[src/rtl/mdu_iterative_pkg.sv]
// Shared definitions for the iterative multiply/divide unit:
// operation codes, FSM state encoding and the iteration count.
package mdu_iterative_pkg;

  localparam int MDU_ITER = 32;

  typedef enum logic [2:0] {
    MDU_MULT  = 3'd0,
    MDU_MULTU = 3'd1,
    MDU_DIV   = 3'd2,
    MDU_DIVU  = 3'd3,
    MDU_MTHI  = 3'd4,
    MDU_MTLO  = 3'd5
  } mdu_op_e;

  typedef enum logic [1:0] {
    ST_IDLE = 2'd0,
    ST_CALC = 2'd1,
    ST_FIX  = 2'd2
  } mdu_state_e;

  function automatic logic op_is_signed(input logic [2:0] op);
    return (op == MDU_MULT) || (op == MDU_DIV);
  endfunction

endpackage

[src/rtl/mdu_iterative_if.sv]
// Issue/result bundle between the control unit and the multiply/divide unit.
interface mdu_iterative_if #(parameter int WIDTH = 32);

  logic             start;
  logic [2:0]       op;
  logic [WIDTH-1:0] a;
  logic [WIDTH-1:0] b;
  logic             busy;
  logic             done;
  logic [WIDTH-1:0] hi;
  logic [WIDTH-1:0] lo;

  modport master (output start, op, a, b, input busy, done, hi, lo);
  modport slave  (input start, op, a, b, output busy, done, hi, lo);

endinterface

[src/rtl/mdu_divstep.sv]
// One combinational restoring-division step: shift the next dividend bit
// into the partial remainder, subtract the divisor if it fits.
module mdu_divstep #(
  parameter int WIDTH = 32
) (
  input  logic [WIDTH:0]   i_rem,
  input  logic [WIDTH-1:0] i_quo,
  input  logic [WIDTH-1:0] i_dvsr,
  output logic [WIDTH:0]   o_rem,
  output logic [WIDTH-1:0] o_quo
);

  logic [WIDTH+1:0] w_shift;
  logic             w_fits;

  always_comb begin
    w_shift = {i_rem, i_quo[WIDTH-1]};
    w_fits  = (w_shift >= {2'b00, i_dvsr});
    if (w_fits) begin
      o_rem = (WIDTH+1)'(w_shift - {2'b00, i_dvsr});
      o_quo = {i_quo[WIDTH-2:0], 1'b1};
    end else begin
      o_rem = w_shift[WIDTH:0];
      o_quo = {i_quo[WIDTH-2:0], 1'b0};
    end
  end

endmodule

[src/rtl/mdu_iterative.sv]
// Multi-cycle MIPS32 multiply/divide unit owning HI/LO. Operands are iterated
// as magnitudes; the sign is restored in FIX and the result lands one edge later.
module mdu_iterative
  import mdu_iterative_pkg::*;
#(
  parameter int WIDTH = MDU_ITER
) (
  input logic            clk,
  input logic            rst,
  mdu_iterative_if.slave bus
);

  localparam int                CNT_W    = $clog2(WIDTH);
  localparam logic [CNT_W-1:0]  LAST_CNT = CNT_W'(WIDTH - 1);

  mdu_state_e         r_state, w_state_nxt;
  logic [CNT_W-1:0]   r_cnt;
  logic               r_busy, r_pend, r_done;
  logic               r_is_div, r_neg_q, r_neg_r;
  logic [2*WIDTH-1:0] r_acc;
  logic [WIDTH:0]     r_rem;
  logic [WIDTH-1:0]   r_opb, r_res_hi, r_res_lo, r_hi, r_lo;

  logic               w_accept, w_load, w_div0, w_step, w_fix;
  logic               w_op_mul, w_op_div, w_signed;
  logic [WIDTH-1:0]   w_mag_a, w_mag_b;
  logic [WIDTH:0]     w_mul_sum, w_rem_nxt;
  logic [WIDTH-1:0]   w_quo_nxt, w_fix_hi, w_fix_lo;
  logic [2*WIDTH-1:0] w_prod;

  // busy lags the FSM by one cycle, so a start is only taken once both have
  // settled and no result write is still queued.
  always_comb begin
    w_op_mul = (bus.op == MDU_MULT) || (bus.op == MDU_MULTU);
    w_op_div = (bus.op == MDU_DIV)  || (bus.op == MDU_DIVU);
    w_signed = op_is_signed(bus.op);
    w_div0   = w_op_div && (bus.b == '0);
    w_accept = bus.start && (r_state == ST_IDLE) && !r_busy && !r_pend;
    w_load   = w_accept && (w_op_mul || (w_op_div && !w_div0));
    w_mag_a  = (w_signed && bus.a[WIDTH-1]) ? -bus.a : bus.a;
    w_mag_b  = (w_signed && bus.b[WIDTH-1]) ? -bus.b : bus.b;
  end

  // NOTE: every output of this block gets a default first, so no path leaves
  // a signal unassigned and no latch is inferred.
  always_comb begin
    w_state_nxt = r_state;
    w_step      = 1'b0;
    w_fix       = 1'b0;
    case (r_state)
      ST_IDLE: if (w_load) w_state_nxt = ST_CALC;
      ST_CALC: begin
        w_step = 1'b1;
        if (r_cnt == LAST_CNT) w_state_nxt = ST_FIX;
      end
      ST_FIX: begin
        w_fix       = 1'b1;
        w_state_nxt = ST_IDLE;
      end
      default: w_state_nxt = ST_IDLE;
    endcase
  end

  // NOTE: state is updated with non-blocking assignments so every flop samples
  // the pre-edge values regardless of process ordering.
  always_ff @(posedge clk or negedge rst) begin
    if (!rst) r_state <= ST_IDLE;
    else      r_state <= w_state_nxt;
  end

  assign w_mul_sum = {1'b0, r_acc[2*WIDTH-1:WIDTH]}
                   + {1'b0, (r_acc[0] ? r_opb : {WIDTH{1'b0}})};

  mdu_divstep #(.WIDTH(WIDTH)) u_divstep (
    .i_rem  (r_rem),
    .i_quo  (r_acc[WIDTH-1:0]),
    .i_dvsr (r_opb),
    .o_rem  (w_rem_nxt),
    .o_quo  (w_quo_nxt)
  );

  always_comb begin
    w_prod   = r_neg_q ? -r_acc : r_acc;
    w_fix_hi = r_is_div ? (r_neg_r ? -r_rem[WIDTH-1:0] : r_rem[WIDTH-1:0])
                        : w_prod[2*WIDTH-1:WIDTH];
    w_fix_lo = r_is_div ? (r_neg_q ? -r_acc[WIDTH-1:0] : r_acc[WIDTH-1:0])
                        : w_prod[WIDTH-1:0];
  end

  // NOTE: iteration and staging registers carry no reset; they are always
  // loaded before use, and only control state and HI/LO need a defined value.
  always_ff @(posedge clk) begin
    if (w_load) begin
      r_is_div <= w_op_div;
      r_neg_q  <= w_signed && (bus.a[WIDTH-1] ^ bus.b[WIDTH-1]);
      r_neg_r  <= w_signed && bus.a[WIDTH-1];
      r_opb    <= w_mag_b;
      r_acc    <= {{WIDTH{1'b0}}, w_mag_a};
      r_rem    <= '0;
    end else if (w_step) begin
      if (r_is_div) begin
        r_rem            <= w_rem_nxt;
        r_acc[WIDTH-1:0] <= w_quo_nxt;
      end else begin
        r_acc <= {w_mul_sum, r_acc[WIDTH-1:1]};
      end
    end
    if (w_fix) begin
      r_res_hi <= w_fix_hi;
      r_res_lo <= w_fix_lo;
    end else if (w_accept && w_div0) begin
      r_res_hi <= bus.a;
      r_res_lo <= '1;
    end
  end

  always_ff @(posedge clk or negedge rst) begin
    if (!rst) begin
      r_cnt  <= '0;
      r_busy <= 1'b0;
      r_pend <= 1'b0;
      r_done <= 1'b0;
      r_hi   <= '0;
      r_lo   <= '0;
    end else begin
      r_busy <= (r_state != ST_IDLE);
      r_pend <= w_fix || (w_accept && w_div0);
      r_done <= 1'b0;
      if (w_load)      r_cnt <= '0;
      else if (w_step) r_cnt <= r_cnt + CNT_W'(1);
      if (r_pend) begin
        r_hi   <= r_res_hi;
        r_lo   <= r_res_lo;
        r_done <= 1'b1;
      end else if (w_accept && (bus.op == MDU_MTHI)) begin
        r_hi   <= bus.a;
        r_done <= 1'b1;
      end else if (w_accept && (bus.op == MDU_MTLO)) begin
        r_lo   <= bus.a;
        r_done <= 1'b1;
      end
    end
  end

  assign bus.busy = r_busy;
  assign bus.done = r_done;
  assign bus.hi   = r_hi;
  assign bus.lo   = r_lo;

endmodule

[src/flat_wrapper.sv]
// flat-port wrapper written by rule: the top's interface ports become plain ports
module mdu_iterative_flat import mdu_iterative_pkg::*;
#(
  parameter int WIDTH = MDU_ITER
)
  (clk, rst, bus_start, bus_op, bus_a, bus_b, bus_busy, bus_done, bus_hi, bus_lo);
  mdu_iterative_if #(.WIDTH(WIDTH)) bus_i ();
  input logic clk;
  input logic rst;
  input wire logic [$bits(bus_i.start)-1:0] bus_start;
  input wire logic [$bits(bus_i.op)-1:0] bus_op;
  input wire logic [$bits(bus_i.a)-1:0] bus_a;
  input wire logic [$bits(bus_i.b)-1:0] bus_b;
  output wire logic [$bits(bus_i.busy)-1:0] bus_busy;
  output wire logic [$bits(bus_i.done)-1:0] bus_done;
  output wire logic [$bits(bus_i.hi)-1:0] bus_hi;
  output wire logic [$bits(bus_i.lo)-1:0] bus_lo;
  assign bus_i.start = bus_start;
  assign bus_i.op = bus_op;
  assign bus_i.a = bus_a;
  assign bus_i.b = bus_b;
  assign bus_busy = bus_i.busy;
  assign bus_done = bus_i.done;
  assign bus_hi = bus_i.hi;
  assign bus_lo = bus_i.lo;
  mdu_iterative #(.WIDTH(WIDTH)) u_core (.clk(clk), .rst(rst), .bus(bus_i));
endmodule
[config.mk]
export PLATFORM = asap7
export DESIGN_NAME = mdu_iterative_flat
export DESIGN_NICKNAME = d
export VERILOG_FILES = /design/src/rtl/mdu_iterative_pkg.sv /design/src/rtl/mdu_iterative_if.sv /design/src/rtl/mdu_divstep.sv /design/src/rtl/mdu_iterative.sv /design/src/flat_wrapper.sv
export SDC_FILE = /design/constraint.sdc
export NUM_CORES = 1
export LEC_CHECK = 0
export ABC_CLOCK_PERIOD_IN_PS = 1640
export BUFFER_PORTS_ARGS = -buffer_cell BUFx2_ASAP7_75t_R
export CAP_MARGIN = 20
export CORE_MARGIN = 2
export CORE_UTILIZATION = 40
export CORNER = TC
export CTS_CLUSTER_SIZE = 20
export DETAILED_ROUTE_END_ITERATION = 12
export SYNTH_ARGS = -nofsm -noshare
export SYNTH_HDL_FRONTEND = slang
export SYNTH_SLANG_ARGS = --single-unit
[constraint.sdc]
# times in ps, capacitances in fF
create_clock -name clk -period 1640 [get_ports clk]
set_input_delay 492 -clock clk [delete_from_list [all_inputs] [get_ports clk]]
set_output_delay 492 -clock clk [all_outputs]
set_load 5 [all_outputs]
[asap7_excerpts/config.mk]
# Excerpt of asap7/config.mk
# The design's config.mk overrides what is set with ?=.
export DONT_USE_CELLS          = *x1p*_ASAP7* *xp*_ASAP7*
export DONT_USE_CELLS          += SDF* ICG*
export MIN_ROUTING_LAYER       ?= M2
export MIN_CLK_ROUTING_LAYER   ?= M4
export MAX_ROUTING_LAYER       ?= M7
[asap7_excerpts/tech.lef]
# Excerpt of asap7/lef/asap7_tech_1x_201209.lef
LAYER M2
  TYPE ROUTING ;
  DIRECTION HORIZONTAL ;
  WIDTH 0.018 ;
  PITCH 0.045 0.036 ;
END M2
LAYER M3
  TYPE ROUTING ;
  DIRECTION VERTICAL ;
  PITCH 0.036 ;
  WIDTH 0.018 ;
END M3
LAYER M4
  TYPE ROUTING ;
  DIRECTION HORIZONTAL ;
  PITCH 0.048 ;
  WIDTH 0.024 ;
END M4
LAYER M5
  TYPE ROUTING ;
  DIRECTION VERTICAL ;
  PITCH 0.048 ;
  WIDTH 0.024 ;
END M5
LAYER M6
  TYPE ROUTING ;
  DIRECTION HORIZONTAL ;
  PITCH 0.064 ;
  WIDTH 0.032 ;
END M6
LAYER M7
  TYPE ROUTING ;
  DIRECTION VERTICAL ;
  PITCH 0.064 ;
  WIDTH 0.032 ;
  TYPE ROUTING ;
  DIRECTION VERTICAL ;
END M7
# Excerpt of asap7/lef/asap7sc7p5t_28_R_1x_220121a.lef
SITE asap7sc7p5t
  CLASS CORE ;
  SIZE 0.054 BY 0.270 ;
END asap7sc7p5t
[asap7_excerpts/setRC.tcl]
# Excerpt of asap7/setRC.tcl
# Resistance in kohm and capacitance in fF, per um of wire. Final timing uses extracted values instead.
set_layer_rc -layer M2 -resistance 4.62311E-02 -capacitance 1.84542E-01
set_layer_rc -layer M3 -resistance 3.63251E-02 -capacitance 1.53955E-01
set_layer_rc -layer M4 -resistance 2.03083E-02 -capacitance 1.89434E-01
set_layer_rc -layer M5 -resistance 1.93005E-02 -capacitance 1.71593E-01
set_layer_rc -layer M6 -resistance 1.18619E-02 -capacitance 1.76146E-01
set_layer_rc -layer M7 -resistance 1.25311E-02 -capacitance 1.47030E-01
set_wire_rc -signal -resistance 3.23151E-02 -capacitance 1.73323E-01
set_wire_rc -clock -resistance 5.13971E-02 -capacitance 1.44549E-01
[asap7_excerpts/cells.lib]
/* Parts of the Liberty data used for synthesis and timing (excerpt, values as in the source).
   Cells: for some kinds of gate, the type with the most instances after synthesis of run 1. It also
   covers part of the worst setup path after layout of run 1. Some of that path's arcs have their
   delay table, with only the index points near the path's slews and loads. Further tables are
   examples, with their first few index points only. All files have the units and conditions of the
   first. Everything else is left out. */
/* asap7/lib/NLDM/asap7sc7p5t_AO_RVT_TT_nldm_211120.lib.gz */
library (asap7sc7p5t_AO_RVT_TT_nldm_211120) {
  delay_model : table_lookup;
  capacitive_load_unit (1,ff);
  leakage_power_unit : "1pW";
  time_unit : "1ps";
  voltage_unit : "1V";
  input_threshold_pct_fall : 50;
  input_threshold_pct_rise : 50;
  nom_temperature : 25;
  nom_voltage : 0.7;
  output_threshold_pct_fall : 50;
  output_threshold_pct_rise : 50;
  slew_lower_threshold_pct_fall : 10;
  slew_lower_threshold_pct_rise : 10;
  slew_upper_threshold_pct_fall : 90;
  slew_upper_threshold_pct_rise : 90;
  operating_conditions (PVT_0P7V_25C) {
    process : 1;
    temperature : 25;
    voltage : 0.7;
  }
  cell (AO21x1_ASAP7_75t_R) {
    area : 0.08748;
    leakage_power () {
      value : 121.333;
    }
    pin (Y) {
      direction : output;
      function : "(A1 * A2) + (B)";
    }
    pin (A1) {
      direction : input;
      capacitance : 0.556025;
      rise_capacitance : 0.556025;
      fall_capacitance : 0.547479;
    }
    pin (A2) {
      direction : input;
      capacitance : 0.57002;
      rise_capacitance : 0.57002;
      fall_capacitance : 0.56961;
    }
    pin (B) {
      direction : input;
      capacitance : 0.570737;
      rise_capacitance : 0.56451;
      fall_capacitance : 0.570737;
    }
  }
}
/* asap7/lib/NLDM/asap7sc7p5t_INVBUF_RVT_TT_nldm_220122.lib.gz */
library (asap7sc7p5t_INVBUF_RVT_TT_nldm_211120) {
  lu_table_template (delay_template_7x7_x1) {
    variable_1 : input_net_transition;
    variable_2 : total_output_net_capacitance;
  }
  cell (BUFx2_ASAP7_75t_R) {
    area : 0.0729;
    leakage_power () {
      value : 136.426;
    }
    pin (Y) {
      direction : output;
      function : "A";
      timing () {
        related_pin : "A";
        timing_sense : positive_unate;
        timing_type : combinational;
        cell_fall (delay_template_7x7_x1) {
          index_1 ("5, 10, 20");
          index_2 ("2.88, 5.76");
          values ( \
            "21.5177, 26.7805", \
            "23.2247, 28.4881", \
            "26.8191, 32.0155" \
          );
        }
      }
    }
    pin (A) {
      direction : input;
      capacitance : 0.534279;
      rise_capacitance : 0.534279;
      fall_capacitance : 0.53423;
    }
  }
  cell (INVx2_ASAP7_75t_R) {
    area : 0.05832;
    pin (Y) {
      direction : output;
      function : "!A";
      timing () {
        related_pin : "A";
        timing_sense : negative_unate;
        timing_type : combinational;
        cell_rise (delay_template_7x7_x1) {
          index_1 ("80, 160");
          index_2 ("2.88, 5.76, 11.52");
          values ( \
            "27.2426, 38.1003, 53.869", \
            "36.9854, 52.263, 74.0819" \
          );
        }
      }
    }
    pin (A) {
      direction : input;
      capacitance : 1.19281;
      rise_capacitance : 1.19281;
      fall_capacitance : 1.19161;
    }
  }
}
/* asap7/lib/NLDM/asap7sc7p5t_SIMPLE_RVT_TT_nldm_211120.lib.gz */
library (asap7sc7p5t_SIMPLE_RVT_TT_nldm_211120) {
  lu_table_template (delay_template_7x7_x1) {
    variable_1 : input_net_transition;
    variable_2 : total_output_net_capacitance;
  }
  power_lut_template (power_template_7x7_x1) {
    variable_1 : input_transition_time;
    variable_2 : total_output_net_capacitance;
  }
  cell (NOR2x1_ASAP7_75t_R) {
    area : 0.08748;
    pin (Y) {
      direction : output;
      function : "(!A * !B)";
      timing () {
        related_pin : "B";
        timing_sense : negative_unate;
        timing_type : combinational;
        cell_fall (delay_template_7x7_x1) {
          index_1 ("40, 80");
          index_2 ("0.72, 1.44");
          values ( \
            "15.2783, 19.5744", \
            "20.1884, 25.9605" \
          );
        }
      }
    }
    pin (A) {
      direction : input;
      capacitance : 1.00136;
      rise_capacitance : 0.963743;
      fall_capacitance : 1.00136;
    }
    pin (B) {
      direction : input;
      capacitance : 1.01718;
      rise_capacitance : 1.01718;
      fall_capacitance : 1.01471;
    }
  }
  cell (OR4x1_ASAP7_75t_R) {
    area : 0.10206;
    pin (Y) {
      direction : output;
      function : "(A) + (B) + (C) + (D)";
      timing () {
        related_pin : "C";
        timing_sense : positive_unate;
        timing_type : combinational;
        cell_fall (delay_template_7x7_x1) {
          index_1 ("20, 40, 80");
          index_2 ("1.44, 2.88, 5.76, 11.52");
          values ( \
            "43.1296, 49.7185, 60.7637, 80.4681", \
            "46.9748, 53.553, 64.5761, 84.3151", \
            "53.1594, 59.9944, 71.2785, 91.1183" \
          );
        }
      }
    }
    pin (A) {
      direction : input;
      capacitance : 0.596175;
      rise_capacitance : 0.596175;
      fall_capacitance : 0.592498;
    }
    pin (B) {
      direction : input;
      capacitance : 0.551855;
      rise_capacitance : 0.541074;
      fall_capacitance : 0.551855;
    }
    pin (C) {
      direction : input;
      capacitance : 0.547777;
      rise_capacitance : 0.537029;
      fall_capacitance : 0.547777;
    }
    pin (D) {
      direction : input;
      capacitance : 0.567232;
      rise_capacitance : 0.554792;
      fall_capacitance : 0.567232;
    }
  }
  cell (XNOR2x2_ASAP7_75t_R) {
    area : 0.16038;
    leakage_power () {
      value : 236.537;
    }
    pin (Y) {
      direction : output;
      function : "(A * B) + (!A * !B)";
      internal_power () {
        related_pin : "B";
        when : "!A";
        rise_power (power_template_7x7_x1) {
          index_1 ("5, 10");
          index_2 ("1.44, 2.88, 5.76");
          values ( \
            "0.489691, 0.497529, 0.505231", \
            "0.485732, 0.493245, 0.500665" \
          );
        }
      }
    }
    pin (A) {
      direction : input;
      capacitance : 0.972655;
      rise_capacitance : 0.968393;
      fall_capacitance : 0.972655;
    }
    pin (B) {
      direction : input;
      capacitance : 0.940348;
      rise_capacitance : 0.940348;
      fall_capacitance : 0.83577;
    }
  }
}
# Yosys cells after proc, flatten, opt, wreduce, memory -nomap -nowiden
# Cells that the tools add are included.
# totals
ff_bits	270
input_bits	70
output_inout_bits	66
wordCells	102
# classes
addsub	8
order_cmp	1
n_eq_ne	11
mux	32
bitwise_logic	2
n_reduce_logical	32
# ops
operator	n
$mux 32	19
$neg 32->32	4
$mux 64	1
$neg 64->64	1
$ge 34x32->1	1
$add 32x32->33	1
$mux 33	1
$sub 33x32->33	1
$logic_not 32->1	1
$logic_and 1x1->1	12
$mux 5	2
$reduce_bool 2->1	5
$reduce_and 2->1	4
$eq 3x2->1 const B	2
$eq 3x3->1 const B	2
$mux 1	6
$ne 2x1->1 const B	3
$add 5x1->5 const B	1
$eq 5x5->1 const B	1
$logic_or 1x1->1	5
$mux 2	2
$pmux 2 s2	1
$eq 3x1->1 const B	1
$logic_not 1->1	3
6 further kinds	6

# Depth between registers and ports, before layout
# Gate-level depths: netlist of run 1.
# logic_depth
depth_word	9
ltp_mapped	19
depth_no_buf	13

# Hierarchy
# Synthesis of run 1 repeated with hierarchy kept, for this count alone.
# unflattened
hier_cells	2765
hier_area_um2	334.217
# modules_own_cells
mod	n_inst	cells_each	area_each_um2	seq_area_each_um2
mdu_iterative	1	2295	283.114	85.206
mdu_divstep	1	470	51.103	0.000

# Least setup slack after synthesis of run 1
# No wires, ideal clock.
# synth_timing
kind	input-to-reg
from	in bus_b[4]
to	reg u_core.r_res_hi[16]
arrival_ps	1005.0
t_required_ps	1619.9
slack_ps	614.9
cell_stages	13
path_cell_list	OR5x1 > OR4x1 > OR4x1 > OR4x1 > OR5x1 > OR3x1 > BUFx3 > OR5x1 > NOR2x1 > NOR2x2 > BUFx2 > NAND2x1 > OA211x2
# synth_via
elab_chain_cells	4
# synth_rtl
element	line	source
start: declaration	flat_wrapper.sv:13	input wire logic [$bits(bus_i.b)-1:0] bus_b;
$logic_not 32->1	mdu_iterative.sv:37	w_div0 = w_op_div && (bus.b == '0);
$logic_and 1x1->1	mdu_iterative.sv:37	
$logic_and 1x1->1	mdu_iterative.sv:111	end else if (w_accept && w_div0) begin
$reduce_bool 2->1 (no source line)	n/a	
end signal: assignment	mdu_iterative.sv:109	r_res_hi <= w_fix_hi;
end signal: assignment	mdu_iterative.sv:112	r_res_hi <= bus.a;
end: declaration	mdu_iterative.sv:22	logic [WIDTH-1:0] r_opb, r_res_hi, r_res_lo, r_hi, r_lo;
# No other way between the ends.
# A chain may end at the register's enable or synchronous reset.

# Worst setup path after layout of run 1
# layout_timing
from	in bus_b[0]
to	reg u_core.r_res_hi[28]
# Same word-level chain as after synthesis.

# The excerpt's cells in the synthesized netlist of run 1
# synth_cells_by_type
lib_cell	n	area_um2
AO21x1	222	19.421
BUFx2	215	15.674
XNOR2x2	207	33.199
NOR2x1	93	8.136
OR4x1	13	1.327
INVx2	1	0.058
types not in the excerpt (39)	1811	240.395
all cells	2562	318.208

# Worst setup path after layout of run 1, arc by arc
# With extracted wires. A load is pins plus wire; the timer also models wire resistance, so a delay can differ from the table's value at that load.
# layout_path_start
kind	input-to-reg
port_arrival_ps	492.0
# layout_arcs
lib_cell	arc	edge_in_out	wire_delay_in_ps	in_slew_ps	fanout	output_load_fF	arc_delay_ps
BUFx2	A->Y	fall->fall	0.0	0.1	6	4.51	22.6
OR5x1	B->Y	fall->fall	0.3	20.7	5	5.12	63.8
OR4x1	D->Y	fall->fall	1.7	49.7	6	4.34	60.1
OR4x1	C->Y	fall->fall	0.7	40.7	4	3.57	56.0
OR4x1	D->Y	fall->fall	0.7	34.8	4	2.89	52.7
OR5x1	E->Y	fall->fall	0.2	29.6	3	2.40	59.2
OR3x1	C->Y	fall->fall	0.2	28.9	9	6.79	55.3
OR5x1	D->Y	fall->fall	1.6	55.0	4	7.33	81.7
NOR2x1	B->Y	fall->rise	2.4	65.2	14	13.09	73.5
NOR2x2	B->Y	rise->fall	5.6	130.1	26	25.24	86.9
INVx2	A->Y	fall->rise	2.0	132.4	5	5.20	44.5
NOR2x1	B->Y	rise->fall	0.3	54.7	1	0.56	16.0
AO221x1	C->Y	fall->fall	0.0	16.0	1	0.86	32.7
# layout_capture
arrival_ps	1212.7
t_required_ps	1720.5
slack_ps	507.7

==> results of run 1 <==
## worst max path at each step
stage,to,start,depth (start not counted)
floorplan,u_core.r_res_hi[16],bus_b[4],13
global placement,u_core.r_res_hi[17],bus_b[0],13
detailed placement,u_core.r_res_hi[28],bus_b[0],13
CTS,u_core.r_res_hi[28],bus_b[0],13
global route,u_core.r_res_hi[28],bus_b[0],13
finish,u_core.r_res_hi[28],bus_b[0],13
## cell usage in the layout, fill, tap and decap left out, types with 101 or more instances in the layout
| cell | count |
|---|---|
| AO21x1 | 222 |
| XNOR2x2 | 207 |
| NAND2x1 | 204 |
| DFFHQNx1 | 194 |
| INVx1 | 185 |
| OA211x2 | 168 |
| AND2x2 | 154 |
| AND3x1 | 146 |
| BUFx2 | 141 |
| AOI21x1 | 138 |
| OA21x2 | 101 |
## cells in the mapped netlist, types with 8 or more instances
| library cell | n | area [sq um] |
|---|---|---|
| DFFASRHQNx1 | 74 | 28.1 |
| AOI211x1 | 15 | 2.62 |
| DFFHQNx1 | 196 | 57.2 |
| AND2x2 | 154 | 13.5 |
| OA21x2 | 101 | 10.3 |
| AOI21x1 | 138 | 16.1 |
| XNOR2x2 | 207 | 33.2 |
| INVx1 | 187 | 8.18 |
| AND5x1 | 16 | 1.87 |
| AND3x1 | 146 | 12.8 |
| AO221x1 | 46 | 6.71 |
| OAI21x1 | 36 | 4.20 |
| OR3x1 | 64 | 5.60 |
| AO32x1 | 23 | 2.68 |
| MAJx2 | 27 | 3.54 |
| OR2x2 | 40 | 3.50 |
| AO22x1 | 8 | 1.05 |
| BUFx2 | 215 | 15.7 |
| OA211x2 | 168 | 19.6 |
| AND4x1 | 34 | 3.47 |
| XOR2x2 | 70 | 11.2 |
| AO21x1 | 222 | 19.4 |
| OR5x1 | 8 | 0.933 |
| NOR2x1 | 93 | 8.14 |
| NAND2x1 | 204 | 17.8 |
| OR4x1 | 13 | 1.33 |
## flip-flops by register name, summed over array words and instances (netlist names)
| signal | count |
|---|---|
| u_core.r_opb | 32 |
| u_core.r_acc | 64 |
| u_core.r_state | 2 |
| u_core.r_pend | 1 |
| u_core.r_neg_q | 1 |
| u_core.bus.busy | 1 |
| u_core.r_cnt | 5 |
| u_core.r_res_lo | 32 |
| u_core.r_rem | 33 |
| u_core.bus.done | 1 |
| u_core.r_is_div | 1 |
| u_core.r_neg_r | 1 |
| u_core.bus.hi | 32 |
| u_core.r_res_hi | 32 |
| u_core.bus.lo | 32 |
## layer usage
metal | vias to the layer above | wire length [um] | global-route usage, %
M1 | 8823 | - | -
M2 | 13600 | 3620 | 24.6
M3 | 1478 | 3870 | 17.9
M4 | 105 | 853 | 1.82
M5 | 0 | 146 | 1.18
M6 | 0 | 0 | 0
M7 | - | 0 | 0
## cell families after synthesis
logic type      share of synthesized area, %
compound gates                          28.0
xor+xnor                                14.0
fa+ha+maj                               1.24
buf+inv                                 7.79
flops                                   26.8
other cells                           0.0137
simple gates                            22.2
## metrics by stage
stage	setup slack [ps]	utilization, %	area [sq um]	power [uW]
final	508	42.4	331	1980
after global routing	491	42.4	331	2050
after CTS	516	42.4	331	1980
after detailed placement	426	41.4	324	1820
after global placement	436	41.4	324	1810
after floorplan	615	-	321	1680
## final cells by class
| cell class | instances | area, sq um | area share [%] |
|---|---|---|---|
| clock buffer | 28 | 6.88 | 2.08 |
| clock inverter | 4 | 0.539 | 0.163 |
| inverter | 188 | 8.27 | 2.49 |
| multi-input combinational | 1879 | 208 | 62.8 |
| sequential | 270 | 85.2 | 25.7 |
| tap | 258 | 7.52 | 2.27 |
| tie | 74 | 3.24 | 0.976 |
| timing repair buffer | 154 | 11.6 | 3.51 |
## where the power goes
group / internal, uW / leakage, uW / switching (uW)
clock: 87.8 / 0.0109 / 74.4
combinational: 707 / 0.192 / 578
sequential: 371 / 0.0584 / 164
total: 1170 / 0.261 / 817
==> impl_results.md, run 1 <==
* Status: completed
* Die area at 1040 sq um
* Seq/Total Area, Yosys at 26.8%
* Hold Fails Final Rpt at 0
* Vias in the first global route at 20,400
* # setup viols final at 0
* Final WL at 8480 um
* CTS H-tree depth at 1
* Critical R2R Launch: u_core.r_opb[0]
* Core ar. at 782 sq um
* Type of the worst min-delay path: reg -> reg
* Area growth, synth to finish at 4.17%
* Max Cap Viol at 0
* Overall routing resource usage at 9.38%
* CTS max path bufs at 3
* Synth cell types at 45
* Hold path cells at 1
* Worst-path cell chain: BUFx2, OR5x1, OR4x1, OR4x1, OR4x1, OR5x1, OR3x1, OR5x1, NOR2x1, NOR2x2, INVx2, NOR2x1, AO221x1
* Post-CTS setup buffer count at 0
* Die width at around 32 um
* Endpoint, Worst Hold: u_core.bus.hi[4]
* PortBufs at 135
* Crit-path slowest cell: NOR2x2
* Pre-Repair DR Iteration Count at 4
* Critical Path Max Stage Delay at 87 ps
* Inst Count DP at ~2,800
* Period utilisation layout at 69.0%
* Worst Path Buf+Inv at 2
* Setup TNS at 0 ps
* CP Max Fanout at 26
* Synth async-reset ratio at between 20% and 30%
* CP Data Arrival Time at 1213 ps
* Critical register-to-register path endpoint: u_core.r_rem[32]
* CTS clk-pin slew, worst paths at approximately 19 ps
* Antenna-violating nets left at 0
* Hold buffers post-CTS at 0
* DR WL/cell at 2.97 um
* I/O pins at 136
* Via-to-Cell Ratio at 8.42
* GPL Wtd Cong at 0.593
* Peak VDD IR at 2.09 mV
* Internal reg-to-reg setup slack at about 1000 ps
* DR vias at 24,000
* Pwr Density at 5980 nW/um^2
* Clock latency at the later pin of the worst-skew pair at 91 ps
* Largest net degree at the start of global routing at 86
* Hold slack at between 40 and 50 ps
* Crit path kind: in -> reg
* Cells after synthesis at roughly 2,600
* Grt ovf at 0
* Clk sink count at 270
* # diodes at 0
* Synthesized area at 318 sq um
* Leak pwr at roughly 0.26 uW
* Fin nets at around 2,700
* CP required at 1720 ps
* Post-cts sizing count at 0
* Worst slew margin at 22.1%
* Max-slew violation count at 0
* Rows at 103
* Syn_area_per_cell at between 0.1 and 0.15 sq um
* CTS Root Cell: BUFx8
* Main synth FF type: DFFHQNx1
* Cell family with most CP delay: simple AND/OR/NAND/NOR gates
* DP HPWL at 6390 um
* Minimum clock period at 1132 ps
* Global-route wire length before repair at 12,400 um
* DRC viols at 0
* Drt first-iter violations at 805
* CTS tree: built
* Share of cells above drive strength 1 at 37.9%
* FF-to-FF path depth at 14
* Fillers at about 3,900
* Skew final at 10.1 ps
* Crit. End Element: flop
* CTS Buf Count at 18
* Die Ht at about 32 um
* Non-filler cells, final at 2,855
* Hold wc startpoint: u_core.r_res_hi[4]
* Unrepaired setup endpoints after global routing: false
* Initial Utilization at 40.7%
* Worst Tran Pin Value at roughly 250 ps
* Synth warn at 1
* Startpoint Class: input port
* Yosys reg bits at 270
* FMAX at 0.883 GHz
No activity file was read; power rests on OpenSTA's default activity.
==> run 2: changes to the inputs <==
--- a/config.mk
+++ b/config.mk
@@ -5,7 +5,7 @@
 export SDC_FILE = /design/constraint.sdc
 export NUM_CORES = 1
 export LEC_CHECK = 0
-export ABC_CLOCK_PERIOD_IN_PS = 1640
+export ABC_CLOCK_PERIOD_IN_PS = 1180
 export BUFFER_PORTS_ARGS = -buffer_cell BUFx2_ASAP7_75t_R
 export CAP_MARGIN = 20
 export CORE_MARGIN = 2
==> constraint.sdc (replaced) <==
# times in ps, capacitances in fF
create_clock -name clk -period 1180 [get_ports clk]
set_input_delay 354 -clock clk [delete_from_list [all_inputs] [get_ports clk]]
set_output_delay 354 -clock clk [all_outputs]
set_load 5 [all_outputs]
==> run 2 against run 1 <==
  * Via count rose by 0.28%
  * Count of clock-buffer cells in the layout rose by 3
  * Die area did not move
  * Sequential share of layout area fell by 0.052 points
  * Critical endpoint is now u_core.r_res_hi[17]
==> impl_results.md, run 2 (synthesis results as in run 1) <==
* Status: completed
* CTS Buf Count at 18
* Unrepaired setup endpoints after global routing: false
* Worst Path Buf+Inv at 2
* FMAX at 1.01 GHz
* Wl on M2 at 3630 um
* Leak pwr at between 0.2 and 0.3 uW
* Internal Dissipation at ~1600 uW
* GPL Wtd Cong at 0.612
* Global-route M4 utilization at ~1.8%
* Most frequent cells in the layout: AO21x1, XNOR2x2, NAND2x1, DFFHQNx1, INVx1
* CTS tree: built
* Worst slew margin at 8.74%
* DR WL/cell at 3.02 um
* Non-filler cells, final at between 2,000 and 3,000
* Post-layout util at 42.5%
* Reg area at around 85 sq um
* M4 wire len at 889 um
* Initial Utilization at 40.7%
* Peak VDD IR at ~2.9 mV
* CP Data Arrival Time at 1064 ps
* FF-to-FF path depth at 11
* Core ar. at 782 sq um
* Max FFs per register at 64
* Die width at 32.2 um
* Grt M2 use at roughly a quarter
* Clock latency at the later pin of the worst-skew pair at 92 ps
* Post-CTS setup buffer count at 0
* Crit path kind: in -> reg
* Top reg by flops: u_core.r_acc
* Skew final at 9.78 ps
* Clk sink count at 270
* DP HPWL at ~6500 um
* Period utilisation layout at between 80% and 90%
* Vias in the first global route at slightly above 20,000
* Final WL at ~8600 um
* Die Ht at 32.2 um
* Startpoint Class: input port
* # setup viols final at 0
* Clk pwr share at 8.8%
* Comb pwr share at 64.4%
* Crit. path cell count at 13
* Grt peak-use layer: M2
* CTS H-tree depth at 1
* Sw Share at between 40% and 50%
* Hold buffers post-CTS at 0
* DRC viols at 0
* Global-route wire length before repair at between 10,000 and 15,000 um
* Pwr Density at 8370 nW/um^2
* CP required at 1258 ps
* Psw at 1140 uW
* Die area at 1040 sq um
* DR vias at 24,100
* Worst-path cell chain: BUFx2, OR5x1, OR4x1, OR4x1, OR4x1, OR5x1, OR3x1, OR5x1, NOR2x1, NOR2x2, INVx2, NOR2x1, AO221x1
* Share of cells above drive strength 1 at between 30% and 40%
* Hold path cells at 1
* CTS clk-pin slew, worst paths at between 15 and 20 ps
* CTS max path bufs at 3
* Type of the worst min-delay path: reg -> reg
* Setup TNS at 0 ps
* M3 usage at 18.1%
* Fin nets at 2,657
* # diodes at 0
* Top flop regs: u_core.r_acc: 64 flops, u_core.r_rem: 33 flops
* Pre-Repair DR Iteration Count at 4
* Rows at between 100 and 150
* Commonest non-fill, non-tap cell in the layout: AO21x1
* Area growth, synth to finish at 4.38%
* Worst Tran Pin Value at 292 ps
* Max-slew violation count at 0
* Antenna-violating nets left at 0
* Inst Count DP at ~2,800
* Fillers at 3,927
* Grt ovf at 0
* M3 wire len at 3940 um
* Max Cap Viol at 0
* Crit. End Element: flop
* Minimum clock period at 987 ps
* CP Max Fanout at 26
* Area of the multi-input gates at 208 sq um
* I/O pins at between 100 and 150
* Critical Path Max Stage Delay at between 80 and 90 ps
* Drt first-iter violations at 661
* Flop pwr share at 26.7%
* Crit-path slowest cell: OR5x1
* Largest net degree at the start of global routing at 76
* Post-cts sizing count at 0
* Hold Fails Final Rpt at 0
* Via-to-Cell Ratio at 8.45
* Overall routing resource usage at 9.50%
* CTS Root Cell: BUFx8
* PortBufs at 135
* Cell family with most CP delay: simple AND/OR/NAND/NOR gates
run 2: cell types whose count changed in the layout (fill, tap and decap cells not counted), sizes merged:
cell,previous run,this run
BUF,182,185
CKINVDC,1,0
INV,191,189
run 2: final cells by class:
type	instances	area share (%)
tie cells	74	0.974
inverters	188	2.49
clock buffers	31	2.39
well taps	258	2.27
clock inverters	1	0.0307
flip-flops and latches	270	25.7
repair buffers	154	3.52
multi-input cells	1879	62.7
run 2: power by group through the flow:
| stage | clock (uW) | sequential, uW | combinational (uW) |
|---|---|---|---|
| after floorplan | 0 | 610 | 1730 |
| after global placement | 0 | 747 | 1770 |
| after detailed placement | 0 | 750 | 1780 |
| after CTS | 246 | 740 | 1780 |
| after global routing | 255 | 755 | 1860 |
| final | 245 | 743 | 1790 |
run 2: per-stage QoR:
stage                     power (uW)  setup slack [ps]  area [sq um]  hold slack [ps]
final                           2780               193           332             47.6
after floorplan                 2340               293           321             49.5
after global placement          2520               127           324             51.2
after CTS                       2770               204           332             45.6
after detailed placement        2530               115           324             51.1
after global routing            2870               171           332             49.4
run 2: worst register-to-register path, delay by kind of cell, from the launching register on:
| family | cells | stage delay (ps) |
|---|---|---|
| simple gates | 7 | 334 |
| xor+xnor | 2 | 84 |
| compound gates | 1 | 20 |
| buf+inv | 1 | 67 |
| flops | 1 | 90 |
run 2: path summary, 6_finish.rpt:
check / startpoint / to / slack, ps
worst max-delay path: bus_b[0] / u_core.r_res_hi[17] / 193
worst max register to register: u_core.r_opb[10] / u_core.r_rem[5] / 575
worst min-delay path: u_core.r_res_hi[9] / u_core.bus.hi[9] / 48
min in group asynchronous: rst / u_core.bus.lo[18] / 272
worst min register to register: u_core.r_res_hi[9] / u_core.bus.hi[9] / 48
max in group asynchronous: rst / u_core.bus.hi[31] / 770
run 2: metal layers:
layer	share of wire (%)	vias up
M1	-	8823
M2	42	13600
M3	46	1564
M4	10	136
M5	1.8	0
M6	0	0
M7	0	-
==> run 3: changes to the inputs <==
--- a/config.mk
+++ b/config.mk
@@ -5,7 +5,7 @@
 export SDC_FILE = /design/constraint.sdc
 export NUM_CORES = 1
 export LEC_CHECK = 0
-export ABC_CLOCK_PERIOD_IN_PS = 1180
+export ABC_CLOCK_PERIOD_IN_PS = 800
 export BUFFER_PORTS_ARGS = -buffer_cell BUFx2_ASAP7_75t_R
 export CAP_MARGIN = 20
 export CORE_MARGIN = 2
==> constraint.sdc (replaced) <==
# times in ps, capacitances in fF
create_clock -name clk -period 800 [get_ports clk]
set_input_delay 240 -clock clk [delete_from_list [all_inputs] [get_ports clk]]
set_output_delay 240 -clock clk [all_outputs]
set_load 5 [all_outputs]
==> run 3 against run 2 <==
  * Setup slack worse by 120 ps
  * Flip-flop and latch count stayed put
  * Clock power is 35% higher
  * Largest power group unchanged
  * Critical endpoint is now u_core.r_acc[24]
  * Highest routed layer unchanged
  * Register-to-register slack worse by 350 ps
  * Clock skew is 2.2 ps higher
  * Hold slack worse by 1.6 ps
  * First-iteration DRC count is 4.7% higher
  * Core utilization is 0.16 points higher
  * Non-clock buffer count is 20 higher
==> impl_results.md, run 3 (synthesis results as in run 1) <==
* Status: completed
* CTS tree: built
* Type of the worst min-delay path: reg -> reg
* DRC viols at 0
* Pwr Density at 12,200 nW/um^2
* Pre-Repair DR Iteration Count at 4
* Hold Fails Final Rpt at 0
* Skew final at 12.0 ps
* CTS max path bufs at 3
* Setup ws final at between 70 and 80 ps
* Commonest non-fill, non-tap cell in the layout: AO21x1
* CTS Root Cell: BUFx8
* Grt M2 use at between 20 and 25%
* DR vias at roughly 24,000
* # diodes at 0
* # setup viols final at 0
* Post-CTS setup buffer count at 0
* Max-slew violation count at 0
* Peak VDD IR at 4.59 mV
* Clk sink count at 270
* CP Max Fanout at 27
* Rows at around 100
* Minimum clock period at 728 ps
* Die Ht at between 30 and 40 um
* Clock latency at the later pin of the worst-skew pair at 94 ps
* Global-route wire length before repair at 12,300 um
* Period utilisation layout at 91.0%
* Antenna-violating nets left at 0
* CTS clk-pin slew, worst paths at 17 ps
* Post-layout util at 42.6%
* Top flop regs: u_core.r_acc: 64 flops, u_core.r_rem: 33 flops
* Share of cells above drive strength 1 at approximately two fifths
* Startpoint Class: input port
* GPL Wtd Cong at 0.588
* DP HPWL at between 6000 and 7000 um
* Final WL at 8420 um
* Worst-path cell chain: BUFx2, OR5x1, OR4x1, OR4x1, OR4x1, OR5x1, OR3x1, OR5x1, AND2x4, BUFx3, OR3x1, OA21x2
* Top reg by flops: u_core.r_acc
* Fin nets at about 2,700
* Largest net degree at the start of global routing at 84
* Max Cap Viol at 0
* Leak pwr at 0.265 uW
* Worst slew margin at 21.6%
* Die width at 32.2 um
* Hold slack at 46.0 ps
* CTS Buf Count at 18
* Critical Path Max Stage Delay at 82 ps
* Crit-path slowest cell: OR5x1
* Via-to-Cell Ratio at 8.41
* Crit. End Element: flop
* Layout Cell Area excl Fill at 333 sq um
* PortBufs at ~140
* M3 usage at 17.8%
* Grt peak-use layer: M2
* CP required at 879 ps
* Overall routing resource usage at 9.32%
* Initial Utilization at between 40% and 50%
* Core ar. at 782 sq um
* CP Data Arrival Time at 807 ps
* Most frequent cells in the layout: AO21x1, XNOR2x2, NAND2x1, DFFHQNx1, INVx1
* Area growth, synth to finish at 4.78%
* Die area at 1040 sq um
* Pre-CTS setup slack at -8.26 ps
* Worst Tran Pin Value at 251 ps
* Hold buffers post-CTS at 0
* I/O pins at 136
* Max FFs per register at 64
* Vias in the first global route at between 20,000 and 25,000
* Post-cts sizing count at 0
* DP Area at 326 sq um
* FMAX at roughly 1.4 GHz
* Global-route M4 utilization at 2.15%
* DR WL/cell at 2.93 um
* Unrepaired setup endpoints after global routing: false
* Drt first-iter violations at 692
* Crit path kind: in -> reg
* Grt ovf at 0
* CTS H-tree depth at 1
## run 3: changes by cell type in the layout (fill, tap and decap cells not counted), sizes merged
| cell | previous run | this run |
|---|---|---|
| CKINVDC | 0 | 1 |
| INV | 189 | 190 |
| BUF | 185 | 203 |
## run 3: area by class of cell
cell class                 count  area, sq um
sequential                   270         85.2
clock inverter                 3        0.496
multi-input combinational   1879          208
clock buffer                  29         6.90
tap                          258         7.52
timing repair buffer         174         13.6
inverter                     188         8.27
tie                           74         3.24
fill                        3901          449
## run 3: path summary, 6_finish.rpt
check,start,to,slack (ps),cells after the start
setup reg to reg,u_core.r_acc[1],u_core.r_res_hi[25],229,11
setup / recovery,bus_b[3],u_core.r_acc[24],72,12
min in group asynchronous,rst,u_core.bus.lo[15],188,1
max in group asynchronous,rst,u_core.bus.hi[25],470,2
hold / removal,u_core.r_res_hi[8],u_core.bus.hi[8],46,1
hold reg to reg,u_core.r_res_hi[8],u_core.bus.hi[8],46,1
## run 3: metrics by stage
step / power, uW / TNS, ps / cells
after floorplan: 3450 / 0 / 2635
after global placement: 3710 / -1.64 / 2843
after detailed placement: 3730 / -44.6 / 2843
after CTS: 4060 / 0 / 2875
after global routing: 4210 / 0 / 2875
final: 4070 / 0 / 2875
## run 3: metal layers
metal	wire [um]	vias up
M3	3840	1568
M1	-	8863
M7	0	-
M6	0	0
M5	154	0
M2	3550	13600
M4	872	123
## run 3: power by group
part / internal (uW) / leakage (uW) / switching, uW
clock: 179 / 0.0108 / 152
combinational: 1450 / 0.196 / 1180
sequential: 761 / 0.0584 / 342
## run 3: worst max-delay path, delay by kind of cell
family	cells	cell delay (ps)
simple gates	9	464
compound gates	1	18
buf+inv	2	66
